**src/rtl/prog_loader.sv**
```systemverilog
`default_nettype none
// ============================================================================
//  Module   : prog_loader
//  Brief    : Instruction-memory programming controller. Streams an image
//             into one or more cores' instruction memories, optionally reads
//             it back against a running checksum, then releases the cores.
//  Revision : 1.0 - initial release
// ============================================================================
module prog_loader #(
    parameter int DATA_SIZE  = 32,
    parameter int ADRS_WIDTH = 11,
    parameter int NUM_CORES  = 2,
    parameter int VERIFY_EN  = 1,
    parameter int CW         = (NUM_CORES > 1) ? $clog2(NUM_CORES) : 1
) (
    input  logic                  sys_clk,
    input  logic                  resetn,
    input  logic                  start,
    input  logic [ADRS_WIDTH-1:0] base_adrs,
    input  logic [NUM_CORES-1:0]  core_mask,
    input  logic                  s_valid,
    input  logic [DATA_SIZE-1:0]  s_data,
    input  logic                  s_last,
    output logic                  s_ready,
    output logic [NUM_CORES-1:0]  w_enable,
    output logic [ADRS_WIDTH-1:0] w_adrs,
    output logic [DATA_SIZE-1:0]  w_instruction,
    output logic [CW-1:0]         rd_core,
    output logic [ADRS_WIDTH-1:0] rd_adrs,
    input  logic [DATA_SIZE-1:0]  rd_data,
    output logic                  cpu_en,
    output logic                  busy,
    output logic                  done,
    output logic [1:0]            err,
    output logic [ADRS_WIDTH:0]   word_count
);

    localparam logic [2:0] c_st_idle   = 3'd0;
    localparam logic [2:0] c_st_load   = 3'd1;
    localparam logic [2:0] c_st_drain  = 3'd2;
    localparam logic [2:0] c_st_verify = 3'd3;
    localparam logic [2:0] c_st_check  = 3'd4;
    localparam logic [2:0] c_st_run    = 3'd5;
    localparam logic [2:0] c_st_error  = 3'd6;

    localparam logic [1:0] c_err_none  = 2'b00;
    localparam logic [1:0] c_err_sum   = 2'b01;
    localparam logic [1:0] c_err_ovf   = 2'b10;

    // Word count at which the memory is completely filled.
    localparam logic [ADRS_WIDTH:0]   c_full     = {1'b1, {ADRS_WIDTH{1'b0}}};
    localparam logic [ADRS_WIDTH:0]   c_cnt_one  = 1;
    localparam logic [ADRS_WIDTH-1:0] c_adrs_one = 1;

    logic [2:0]            r_state;
    logic [ADRS_WIDTH-1:0] r_base;
    logic [NUM_CORES-1:0]  r_mask;
    logic [ADRS_WIDTH:0]   r_word_count;
    logic [ADRS_WIDTH:0]   r_vcnt;
    logic [DATA_SIZE-1:0]  r_sum_wr;
    logic [DATA_SIZE-1:0]  r_sum_rd;
    logic                  r_s_ready;
    logic [NUM_CORES-1:0]  r_w_enable;
    logic [ADRS_WIDTH-1:0] r_w_adrs;
    logic [DATA_SIZE-1:0]  r_w_instruction;
    logic [CW-1:0]         r_rd_core;
    logic [ADRS_WIDTH-1:0] r_rd_adrs;
    logic                  r_cpu_en;
    logic                  r_busy;
    logic                  r_done;
    logic [1:0]            r_err;

    logic [CW-1:0]         w_low_core;
    logic [ADRS_WIDTH-1:0] w_wr_adrs;
    logic                  w_beat;

    // Verify reads from the lowest-numbered selected core; all selected
    // cores received identical writes, so one is representative.
    always_comb begin
        w_low_core = '0;
        for (int i = NUM_CORES - 1; i >= 0; i--) begin
            if (r_mask[i]) w_low_core = CW'(i);
        end
    end

    // Write address wraps naturally through the ADRS_WIDTH-bit adder.
    assign w_wr_adrs = r_base + r_word_count[ADRS_WIDTH-1:0];
    assign w_beat    = s_valid & r_s_ready;

    // Controller state machine with all outputs registered.
    always_ff @(posedge sys_clk or negedge resetn) begin
        if (!resetn) begin
            r_state         <= c_st_idle;
            r_base          <= '0;
            r_mask          <= '0;
            r_word_count    <= '0;
            r_vcnt          <= '0;
            r_sum_wr        <= '0;
            r_sum_rd        <= '0;
            r_s_ready       <= 1'b0;
            r_w_enable      <= '0;
            r_w_adrs        <= '0;
            r_w_instruction <= '0;
            r_rd_core       <= '0;
            r_rd_adrs       <= '0;
            r_cpu_en        <= 1'b0;
            r_busy          <= 1'b0;
            r_done          <= 1'b0;
            r_err           <= c_err_none;
        end else begin
            r_w_enable <= '0;
            r_done     <= 1'b0;
            case (r_state)
                c_st_idle, c_st_run, c_st_error: begin
                    if (start && (core_mask != '0)) begin
                        r_base       <= base_adrs;
                        r_mask       <= core_mask;
                        r_word_count <= '0;
                        r_sum_wr     <= '0;
                        r_sum_rd     <= '0;
                        r_err        <= c_err_none;
                        r_cpu_en     <= 1'b0;
                        r_s_ready    <= 1'b1;
                        r_busy       <= 1'b1;
                        r_state      <= c_st_load;
                    end
                end
                c_st_load: begin
                    if (w_beat) begin
                        if (r_word_count == c_full) begin
                            // Memory already full: drop the beat and abort.
                            r_err     <= c_err_ovf;
                            r_s_ready <= 1'b0;
                            r_busy    <= 1'b0;
                            r_state   <= c_st_error;
                        end else begin
                            r_w_enable      <= r_mask;
                            r_w_adrs        <= w_wr_adrs;
                            r_w_instruction <= s_data;
                            r_word_count    <= r_word_count + c_cnt_one;
                            r_sum_wr        <= r_sum_wr + s_data;
                            if (s_last) begin
                                r_s_ready <= 1'b0;
                                r_state   <= c_st_drain;
                            end
                        end
                    end
                end
                c_st_drain: begin
                    if (VERIFY_EN != 0) begin
                        r_rd_core <= w_low_core;
                        r_rd_adrs <= r_base;
                        r_vcnt    <= '0;
                        r_state   <= c_st_verify;
                    end else begin
                        r_cpu_en <= 1'b1;
                        r_done   <= 1'b1;
                        r_busy   <= 1'b0;
                        r_state  <= c_st_run;
                    end
                end
                c_st_verify: begin
                    // Read data lags the address by one cycle, so the first
                    // verify cycle has nothing to accumulate.
                    if (r_vcnt != '0) r_sum_rd <= r_sum_rd + rd_data;
                    if (r_vcnt == r_word_count) begin
                        r_state <= c_st_check;
                    end else begin
                        r_vcnt <= r_vcnt + c_cnt_one;
                        if ((r_vcnt + c_cnt_one) < r_word_count) begin
                            r_rd_adrs <= r_rd_adrs + c_adrs_one;
                        end
                    end
                end
                c_st_check: begin
                    r_busy <= 1'b0;
                    if (r_sum_rd == r_sum_wr) begin
                        r_cpu_en <= 1'b1;
                        r_done   <= 1'b1;
                        r_state  <= c_st_run;
                    end else begin
                        r_err   <= c_err_sum;
                        r_state <= c_st_error;
                    end
                end
                default: begin
                    r_s_ready <= 1'b0;
                    r_busy    <= 1'b0;
                    r_cpu_en  <= 1'b0;
                    r_state   <= c_st_idle;
                end
            endcase
        end
    end

    assign s_ready       = r_s_ready;
    assign w_enable      = r_w_enable;
    assign w_adrs        = r_w_adrs;
    assign w_instruction = r_w_instruction;
    assign rd_core       = r_rd_core;
    assign rd_adrs       = r_rd_adrs;
    assign cpu_en        = r_cpu_en;
    assign busy          = r_busy;
    assign done          = r_done;
    assign err           = r_err;
    assign word_count    = r_word_count;

endmodule
`default_nettype wire

```
**config.mk**
```make
export PLATFORM = asap7
export DESIGN_NAME = prog_loader
export DESIGN_NICKNAME = d
export VERILOG_FILES = /design/src/rtl/prog_loader.sv
export SDC_FILE = /design/constraint.sdc
export NUM_CORES = 1
export LEC_CHECK = 0
export ABC_CLOCK_PERIOD_IN_PS = 840
export BUFFER_PORTS_ARGS = -buffer_cell BUFx4_ASAP7_75t_R
export CORE_MARGIN = 1
export CORE_UTILIZATION = 26
export CORNER = BC
export CTS_CLUSTER_SIZE = 8
export DETAILED_ROUTE_END_ITERATION = 6
export SLEW_MARGIN = 10
export SYNTH_ARGS = -nofsm -noshare
export SYNTH_HDL_FRONTEND = slang
export SYNTH_SLANG_ARGS = --single-unit
```
**constraint.sdc**
```tcl
# times in ps, capacitances in fF
create_clock -name sys_clk -period 840 [get_ports sys_clk]
set_clock_uncertainty 10 [all_clocks]
set_input_delay 42 -clock sys_clk [delete_from_list [all_inputs] [get_ports sys_clk]]
set_output_delay 42 -clock sys_clk [all_outputs]
set_load 2 [all_outputs]
```
==> results of run 1 <==
metal layers:
| metal | vias to the layer above | GRT usage [%] | share of wire [%] |
|---|---|---|---|
| M1 | 6039 | - | - |
| M4 | 132 | 2.049 | 8.3 |
| M5 | 2 | 2.402 | 3.7 |
| M7 | - | 0 | 0 |
| M2 | 9173 | 16.35 | 39 |
| M6 | 0 | 0 | 0 |
| M3 | 889 | 14.65 | 49 |
power by group:
part	switching [mW]	internal, mW
registers	0.136	0.420
logic	0.719	0.793
clock network	0.158	0.212
total	1.01	1.43
synth_stat cells:
| cell type | count | area, sq um |
|---|---|---|
| NOR3x1 | 3 | 0.4811 |
| AO21x2 | 1 | 0.1021 |
| BUFx3 | 4 | 0.3499 |
| AOI21x1 | 20 | 2.333 |
| OR4x1 | 27 | 2.756 |
| AND5x1 | 4 | 0.4666 |
| AOI211x1 | 4 | 0.6998 |
| OR2x2 | 32 | 2.799 |
| OA22x2 | 2 | 0.2916 |
| BUFx2 | 67 | 4.884 |
| OA211x2 | 44 | 5.132 |
| OAI21x1 | 83 | 9.681 |
| TIEHIx1 | 1 | 0.04374 |
| AO22x2 | 3 | 0.4374 |
| XNOR2x1 | 1 | 0.1750 |
| AND4x1 | 24 | 2.449 |
| AO21x1 | 190 | 16.62 |
| AO221x1 | 18 | 2.624 |
| AND3x1 | 92 | 8.048 |
| FAx1 | 5 | 1.021 |
| AO32x1 | 12 | 1.400 |
| AND2x2 | 131 | 11.46 |
| AO211x2 | 4 | 0.9331 |
| AOI221x1 | 1 | 0.2041 |
| NAND2x1 | 59 | 5.161 |
| INVx1 | 194 | 8.486 |
| OR3x1 | 45 | 3.937 |
| XOR2x2 | 58 | 9.302 |
| OA33x2 | 1 | 0.1458 |
| NAND3x1 | 3 | 0.4811 |
| OA21x2 | 67 | 6.838 |
| AO31x2 | 1 | 0.2333 |
| OR5x1 | 3 | 0.3499 |
| XNOR2x2 | 106 | 17.00 |
| AOI22x1 | 3 | 0.4374 |
| DFFASRHQNx1 | 167 | 63.31 |
| NOR2x1 | 40 | 3.499 |
| BUFx6f | 4 | 0.5832 |
| MAJx2 | 56 | 7.348 |
| AO32x2 | 1 | 0.1312 |
| AO222x2 | 2 | 0.3499 |
| AO22x1 | 19 | 2.493 |
| OAI22x1 | 3 | 0.4374 |
cells in the final DEF, fill, tap and decap left out, types with 4 or more instances in the layout:
master        netlist  routed
OR3x1              45      44
INVx1             194     194
AO22x1             19      19
DFFASRHQNx1       167     167
OA21x2             67      67
AO21x1            190     190
OR4x1              27      27
AO221x1            18      18
AND5x1              4       4
CKINVDCx6p67        0       4
AOI21x1            20      20
XNOR2x2           106     106
OR2x2              32      32
NAND2x1            59      59
BUFx16f             0      16
BUFx2              67      83
NOR2x1             40      40
OA211x2            44      44
FAx1                5       5
XOR2x2             58      58
AND4x1             24      24
AO211x2             4       4
AND2x2            131     131
MAJx2              56      56
TIEHIx1             1     167
AO32x1             12      12
AND3x1             92      91
OAI21x1            83      83
AOI211x1            4       4
BUFx4               0     156
final timing paths:
| check | depth (start not counted) | slack (ps) | to | from |
|---|---|---|---|---|
| max | 6 | 378 | r_sum_rd[12]$_DFFE_PN0P_ | r_state[2]$_DFFE_PN0P_ |
| min | 3 | 4 | w_instruction[19]$_DFFE_PN0P_ | s_data[19] |
| max reg2reg | 6 | 378 | r_sum_rd[12]$_DFFE_PN0P_ | r_state[2]$_DFFE_PN0P_ |
| min reg2reg | 1 | 30 | busy$_DFFE_PN0P_ | busy$_DFFE_PN0P_ |
| max in group asynchronous | 4 | 693 | w_instruction[18]$_DFFE_PN0P_ | resetn |
| min in group asynchronous | 3 | 8 | r_base[6]$_DFFE_PN0P_ | resetn |
layout make-up:
cell class	instances	area (sq um)	area share, %
Clock inverter	13	3.135	1.274
Inverter	194	8.486	3.448
Clock buffer	19	5.774	2.346
Tie cell	167	7.305	2.968
Timing Repair Buffer	242	22.29	9.058
Sequential cell	167	63.31	25.72
Tap cell	258	7.523	3.057
Multi-Input combinational cell	1168	128.3	52.13
logic make-up after synthesis:
group / synth area share (%)
AO/OA/AOI/OAI: 25.02
AND/OR/NAND/NOR: 20.34
buffers and inverters: 6.946
flip-flops: 30.74
XOR/XNOR: 12.86
adder cells (fa/ha/maj): 4.064
other: 0.02124
state kept, by name, summed over array words and instances (netlist names), 2 cells and up:
name           flops
r_sum_rd          32
w_adrs            11
r_base            11
r_sum_wr          32
err                2
w_instruction     32
r_vcnt            12
r_state            3
word_count        12
w_enable           2
rd_adrs           11
r_mask             2
worst register-to-register path, delay by kind of cell (launching register included):
kind	cells	stage delay, ps
compound gates	2	158
buf+inv	1	32
flops	1	75
simple gates	3	169
through the flow:
step           instances  instance area, sq um  util [%]
2_1_floorplan       1771                 213.2         -
3_3_place_gp        2113                 231.2     29.60
3_5_place_dp        2113                 231.2     29.60
4_1_cts             2228                 246.1     31.52
5_1_grt             2228                 246.1     31.52
6_report            2228                 246.1     31.52
==> flow_summary.ini, run 1 <==
[cts]
cts_resized = 0
cts_hold_buf = 83
clk_pin_slew_ps = 13
clock_path_buffers = 2
cts_setup_buffers = 0
cts_buffers = 17
clockRootBuffer = BUFx8
clock_latency_ps = 65
clkSinkCount = 167
htree_levels = 4
cts_tree = done

[die]
pin_count = 157
core_sq_um = 780.9
start_util_pct = 26.37
die_x_microns = 30.14
fp.dieH_microns = 30.14
std_cell_rows = 103
die-area_sq_um = 908.5

[synth]
avgSynthCellArea_sq_um = 0.1283
ys_seq_area_share_pct = 30.74
synthesis.area_sq_um = 205.9
synthCells = 1605
synth_seq_cells = 167
yosysWarnings = 1
synth_cell_types = 43

[placed_design]
io_buffer_count = 156
dp_worst_setup_slack_ps = 388.3
dp_hpwl_microns = 4194
gp_congestion = 0.5705

[min_path]
hold_path_class = input pin to flop

[route]
detail_route.first_pass.iterations = 4
vias = 16240
wl_m3_microns = 2714
drtIter0Drc = 358
totalWireLength_microns = 5510
drc = 0
postRouteAntennaNets = 0
wl_m2_microns = 2134
wl_m4_microns = 455
routed_via_density = 7.287
wire_per_inst_microns = 2.473

[pwr]
peakVddDrop_mv = 2.998
p_leak_nw = 146.4
power_density_nw_per_um2 = 9912
p_total_mw = 2.439

[setup_path]
cp.arrival_ps = 498
crit_fanout = 34
crit_family = simple AND/OR/NAND/NOR gates
criticalPathCategory = flop to flop
slowest_stage = NOR2x1
crit_path_start_kind = flop
worst_ep_required_time_ps = 876
slowest_delay_ps = 102
cp-end-kind = flop
crit_path_frequent_cell = NOR2x1
path_buf_inv = 1
path_cells = INVx1 > OR3x1 > NOR2x1 > OA21x2 > OA211x2 > NOR2x1

[timing]
fin_crit_ps = 461.6
slew_headroom_pct = 27.39
worst-slew-pin-transition_ps = 232.4
grt_setup_unrepaired = no
tns_ps = 0
final_max_slew_viol_count = 0
fin_crit_sh_pct = 54.95
hold_viol = 0
setup_viol = 0
whs_ps = 4.201
fin_ws_ps = 378.4
fmax_mhz = 2167

[grt]
grt_pass1_vias = 14570
track_usage_pct = 7.260
grt_pass1_wl_microns = 8148
grt_max_degree = 100
grt-ovfl-total = 0

[layout]
antenna_cells = 0
fill_cells = 3604
drive_gt1_share_pct = 39.85
area.growth.synth_to_final_pct = 19.52
fin_nets = 2044

[status]
status = finished clean

[job]
drv_cap = 0
Note: power is estimated with default switching activity, not from simulation.
==> inputs of run 2 (changes only) <==
--- a/config.mk
+++ b/config.mk
@@ -5,7 +5,7 @@
 export SDC_FILE = /design/constraint.sdc
 export NUM_CORES = 1
 export LEC_CHECK = 0
-export ABC_CLOCK_PERIOD_IN_PS = 840
+export ABC_CLOCK_PERIOD_IN_PS = 390
 export BUFFER_PORTS_ARGS = -buffer_cell BUFx4_ASAP7_75t_R
 export CORE_MARGIN = 1
 export CORE_UTILIZATION = 26
==> constraint.sdc (replaced) <==
# times in ps, capacitances in fF
create_clock -name sys_clk -period 390 [get_ports sys_clk]
set_clock_uncertainty 10 [all_clocks]
set_input_delay 19.5 -clock sys_clk [delete_from_list [all_inputs] [get_ports sys_clk]]
set_output_delay 19.5 -clock sys_clk [all_outputs]
set_load 2 [all_outputs]
==> run 2 against run 1 <==
Non-clock buffer count rose by 150. Largest cell class unchanged. Die area did not move. Worst setup slack got worse by 340 ps. Largest power group unchanged. Count of clock-buffer cells in the layout did not move. Cell count rose by 6.7%. Critical path type unchanged. First-iteration DRC count fell by 11%. Sequential power rose by 110%. Register-to-register slack got worse by 340 ps. Critical path depth rose by 7. Hold slack got worse by 1.3 ps.
==> flow_summary.ini, run 2 (same netlist as run 1, synthesis figures left out) <==
[timing]
final_max_slew_viol_count = 0
fin_ws_ps = 36.46
hold_viol = 0
setup_viol = 0
tns_ps = 0
grt_setup_unrepaired = no
fmax_mhz = 2829
fin_crit_sh_pct = 90.65
fin_crit_ps = 353.5
whs_ps = 2.866
slew_headroom_pct = 32.02
worst-slew-pin-transition_ps = 217.5

[pwr]
pwr-share-clk_pct = 14.2
p_seq_share_pct = 21.5
p_total_mw = 5.422
combPwrFrac_pct = 64.3
power_density_nw_per_um2 = 21130
intPower_mw = 3.187
p_leak_nw = 154.4
p_sw_mw = 2.235
peakVddDrop_mv = 7.302
switching_share_pct = 41.22

[setup_path]
reg2reg_from = r_sum_wr[0]$_DFFE_PN0P_
startpoint = r_sum_wr[0]$_DFFE_PN0P_
reg2reg_slack_ps = 36
r2r-end = r_sum_wr[28]$_DFFE_PN0P_
cp-end-kind = flop
criticalPathCategory = flop to flop
cp.arrival_ps = 389
crit_path_start_kind = flop
crit_fanout = 6
crit_path_frequent_cell = INVx1
slowest_stage = DFFASRHQNx1
path_cells = INVx1 > AND2x2 > FAx1 > INVx1 > MAJx2 > AO211x2 > AND4x1 > AOI221x1 > OAI21x1 > AO21x1 > AO221x1 > XOR2x2 > AO22x1
ff2ff_path_depth = 13
slowest_delay_ps = 47
worst_ep_required_time_ps = 426

[min_path]
hold_path_class = input pin to flop
hold_start = rd_data[7]
worstHoldEndpoint = r_sum_rd[7]$_DFFE_PN0P_
hold_depth = 4

[cts]
cts_tree = done
htree_levels = 4
cts_setup_buffers = 0
cts_buffers = 17
clk_pin_slew_ps = 13
clockRootBuffer = BUFx8
clkSinkCount = 167
clock_latency_ps = 65
clock_path_buffers = 2

[layout]
register_area_sq_um = 63.31
finalNonFillerCells = 2378
fin_util_pct = 32.86
fin_nets = 2194
multi_input_area_sq_um = 128.3
antenna_cells = 0
area.growth.synth_to_final_pct = 24.61
drive_gt1_share_pct = 44.10
final_common_cell = BUFx2
fill_cells = 3675
final_cell_mix = BUFx2 (205), INVx1 (194), AO21x1 (190)
design_area_sq_um = 256.6

[route]
totalWireLength_microns = 5725
detail_route.first_pass.iterations = 4
drc = 0
drtIter0Drc = 319
routed_via_density = 7.183
postRouteAntennaNets = 0
wire_per_inst_microns = 2.407
vias = 17080

[grt]
grt_max_degree = 62
grt_pass1_vias = 15600
grt_pass1_wl_microns = 8572
grt-ovfl-total = 0
track_usage_pct = 7.605

[placed_design]
gp_congestion = 0.5830
io_buffer_count = 156
dp.cells = 2141
placed_area_sq_um = 233.8
dp_hpwl_microns = 4313
dp_worst_setup_slack_ps = 43.49

[die]
fp.dieH_microns = 30.14
die-area_sq_um = 908.5
core_sq_um = 780.9
start_util_pct = 26.37
pin_count = 157
std_cell_rows = 103
die_x_microns = 30.14

[job]
drv_cap = 0

[status]
status = finished clean
[run 2: how the worst max path moves through the flow]
stage                          endpoint  slack (ps)
6_report       r_sum_wr[28]$_DFFE_PN0P_          36
5_1_grt        r_sum_wr[28]$_DFFE_PN0P_          27
4_1_cts          w_adrs[10]$_DFFE_PN0P_          36
3_5_place_dp     w_adrs[10]$_DFFE_PN0P_          43
3_3_place_gp     w_adrs[10]$_DFFE_PN0P_          43
2_1_floorplan    w_adrs[10]$_DFFE_PN0P_          38
[run 2: cell type report]
class | instances | share of cell area, %
clock inverters | 13 | 0.8410
inverters | 194 | 3.307
well taps | 258 | 2.932
clock buffers | 19 | 2.227
repair buffers | 392 | 13.18
tie cells | 167 | 2.847
flip-flops and latches | 167 | 24.67
multi-input cells | 1168 | 50.00
[run 2: what timing repair did]
item / in CTS / in global routing
gates resized for setup: 0 / 0
endpoints found under the hold margin: 167 / 0
hold buffers: 205 / 0
endpoints found under the setup margin: 0 / 0
[run 2: power groups by stage]
stage	clock network, mW	registers (mW)	logic (mW)
floorplan	0	1.10	2.75
global placement	0	1.18	3.29
detailed placement	0	1.18	3.31
CTS	0.786	1.17	3.48
global route	0.808	1.18	3.63
finish	0.771	1.17	3.48
[run 2: worst max-delay path, delay by kind of cell (launching register included)]
family / cells / cell delay (ps)
compound gates: 6 / 139
xor+xnor: 1 / 25
fa+ha+maj: 2 / 40
buf+inv: 2 / 27
flops: 1 / 47
simple gates: 2 / 46
[run 2: metal layers]
layer / GRT usage [%] / up-vias / wire (microns)
M7: 0 / - / 0
M6: 0 / 0 / 0
M5: 2.091 / 2 / 170
M4: 1.904 / 128 / 452
M3: 16.11 / 918 / 2914
M2: 16.81 / 9693 / 2186
M1: - / 6339 / -
==> inputs of run 3 (changes only) <==
--- a/config.mk
+++ b/config.mk
@@ -8,7 +8,7 @@
 export ABC_CLOCK_PERIOD_IN_PS = 390
 export BUFFER_PORTS_ARGS = -buffer_cell BUFx4_ASAP7_75t_R
 export CORE_MARGIN = 1
-export CORE_UTILIZATION = 26
+export CORE_UTILIZATION = 40
 export CORNER = BC
 export CTS_CLUSTER_SIZE = 8
 export DETAILED_ROUTE_END_ITERATION = 6
==> run 3 against run 2 <==
Non-clock buffer count up 12. Die area down 33%. Sequential cell count unchanged. First-iteration DRC count up 20%. Sequential power about the same. Critical path depth unchanged. Worst setup slack better by 4.3 ps. Critical path type unchanged. Critical endpoint unchanged. Largest power group unchanged.
==> flow_summary.ini, run 3 (same netlist as run 1, synthesis figures left out) <==
[setup_path]
crit_path_start_kind = flop
worst_ep_required_time_ps = 428
cp.arrival_ps = 387
cp-end-kind = flop
reg2reg_slack_ps = 41
reg2reg_from = r_sum_wr[0]$_DFFE_PN0P_
crit_fanout = 6
ff2ff_path_depth = 13
r2r-end = r_sum_wr[28]$_DFFE_PN0P_
criticalPathCategory = flop to flop

[die]
fp.dieH_microns = 24.69
start_util_pct = 40.61
std_cell_rows = 83
core_sq_um = 507.0
die_x_microns = 24.69
pin_count = 157
die-area_sq_um = 609.5

[grt]
track_usage_pct = 10.84
grt_max_degree = 66
grt_pass1_wl_microns = 8348
grt-ovfl-total = 0
grt_pass1_vias = 15570

[timing]
slew_headroom_pct = 50.82
worst-slew-pin-transition_ps = 157.4
fmax_mhz = 2864
fin_crit_ps = 349.2
hold_viol = 0
grt_setup_unrepaired = no
final_max_slew_viol_count = 0
tns_ps = 0
fin_crit_sh_pct = 89.54
setup_viol = 0
fin_ws_ps = 40.79

[placed_design]
io_buffer_count = 156
dp_hpwl_microns = 4065
dp.cells = 2051
gp_congestion = 0.5801
dp_worst_setup_slack_ps = 43.20
placed_area_sq_um = 231.4

[layout]
antenna_cells = 0
fill_cells = 2676
register_area_sq_um = 63.31
multi_input_area_sq_um = 128.3
final_cell_mix = BUFx2 (215), INVx1 (194), AO21x1 (190)
area.growth.synth_to_final_pct = 23.64
finalNonFillerCells = 2297
final_common_cell = BUFx2
drive_gt1_share_pct = 44.39
design_area_sq_um = 254.6
fin_nets = 2206

[route]
vias = 17170
highest_layer = M5
postRouteAntennaNets = 0
wl_m3_microns = 2889
drc = 0
totalWireLength_microns = 5504
routed_via_density = 7.474
drtIter0Drc = 383
wl_m4_microns = 397
wl_m2_microns = 2082
wire_per_inst_microns = 2.396
detail_route.first_pass.iterations = 4

[cts]
clock_path_buffers = 2
clock_latency_ps = 65
clockRootBuffer = BUFx8
clkSinkCount = 167
cts_tree = done
cts_buffers = 17
htree_levels = 4
cts_setup_buffers = 0
clk_pin_slew_ps = 11

[job]
drv_cap = 0

[min_path]
hold_start = rd_data[0]
hold_depth = 5
worstHoldEndpoint = r_sum_rd[0]$_DFFE_PN0P_
hold_path_class = input pin to flop

[pwr]
peakVddDrop_mv = 5.538
power_density_nw_per_um2 = 21250
p_total_mw = 5.410
p_leak_nw = 156.2

[status]
status = finished clean
-- run 3: cell count changes in the layout (fill, tap and decap cells not counted), sizes merged --
cell	delta
INV	-1
CKINVDC	-4
BUF	+16
-- run 3: worst max-delay path by stage --
stage	end	startpoint	slack, ps
6_report	r_sum_wr[28]$_DFFE_PN0P_	r_sum_wr[0]$_DFFE_PN0P_	41
5_1_grt	r_sum_wr[16]$_DFFE_PN0P_	r_sum_wr[0]$_DFFE_PN0P_	26
4_1_cts	r_sum_wr[28]$_DFFE_PN0P_	r_sum_wr[0]$_DFFE_PN0P_	38
3_5_place_dp	r_sum_wr[28]$_DFFE_PN0P_	r_sum_wr[0]$_DFFE_PN0P_	43
3_3_place_gp	w_adrs[10]$_DFFE_PN0P_	r_base[0]$_DFFE_PN0P_	46
2_1_floorplan	w_adrs[10]$_DFFE_PN0P_	word_count[1]$_DFFE_PN0P_	38
-- run 3: through the flow --
stage / util, % / hold WS, ps
floorplan: - / -7.404
global placement: 45.65 / 28.64
detailed placement: 45.65 / 25.97
CTS: 49.92 / 0.1777
global route: 50.21 / 0.009222
finish: 50.21 / 2.783
-- run 3: where the power goes --
part	internal (mW)	total, mW	switching (mW)
Clock	0.466	0.767	0.301
Combinational	1.83	3.48	1.65
Sequential	0.908	1.17	0.259
-- run 3: cell type report --
type | instances | area share [%]
multi-input cells | 1168 | 50.39
flip-flops and latches | 167 | 24.87
repair buffers | 404 | 13.90
inverters | 194 | 3.333
tie cells | 167 | 2.869
clock buffers | 23 | 2.440
well taps | 166 | 1.901
clock inverters | 8 | 0.2978
-- run 3: critical path, stage by stage, from the launching register on --
cell,delay (ps)
DFFASRHQNx1,47
INVx1,15
AND2x2,19
FAx1,17
INVx1,13
MAJx2,23
AO211x2,22
AND4x1,27
AOI221x1,25
OAI21x1,33
AO21x1,18
AO221x1,22
XOR2x2,24
AO22x1,16
-- run 3: timing repair --
item,4_1_cts,5_1_grt
resized for setup,0,0
hold buffers,202,11
endpoints found under the hold margin,171,19
-- run 3: per-layer routing --
metal	track usage [%]	vias up
M4	2.296	130
M6	0	0
M5	2.638	0
M7	0	-
M2	24.29	9718
M1	-	6361
M3	23.36	958
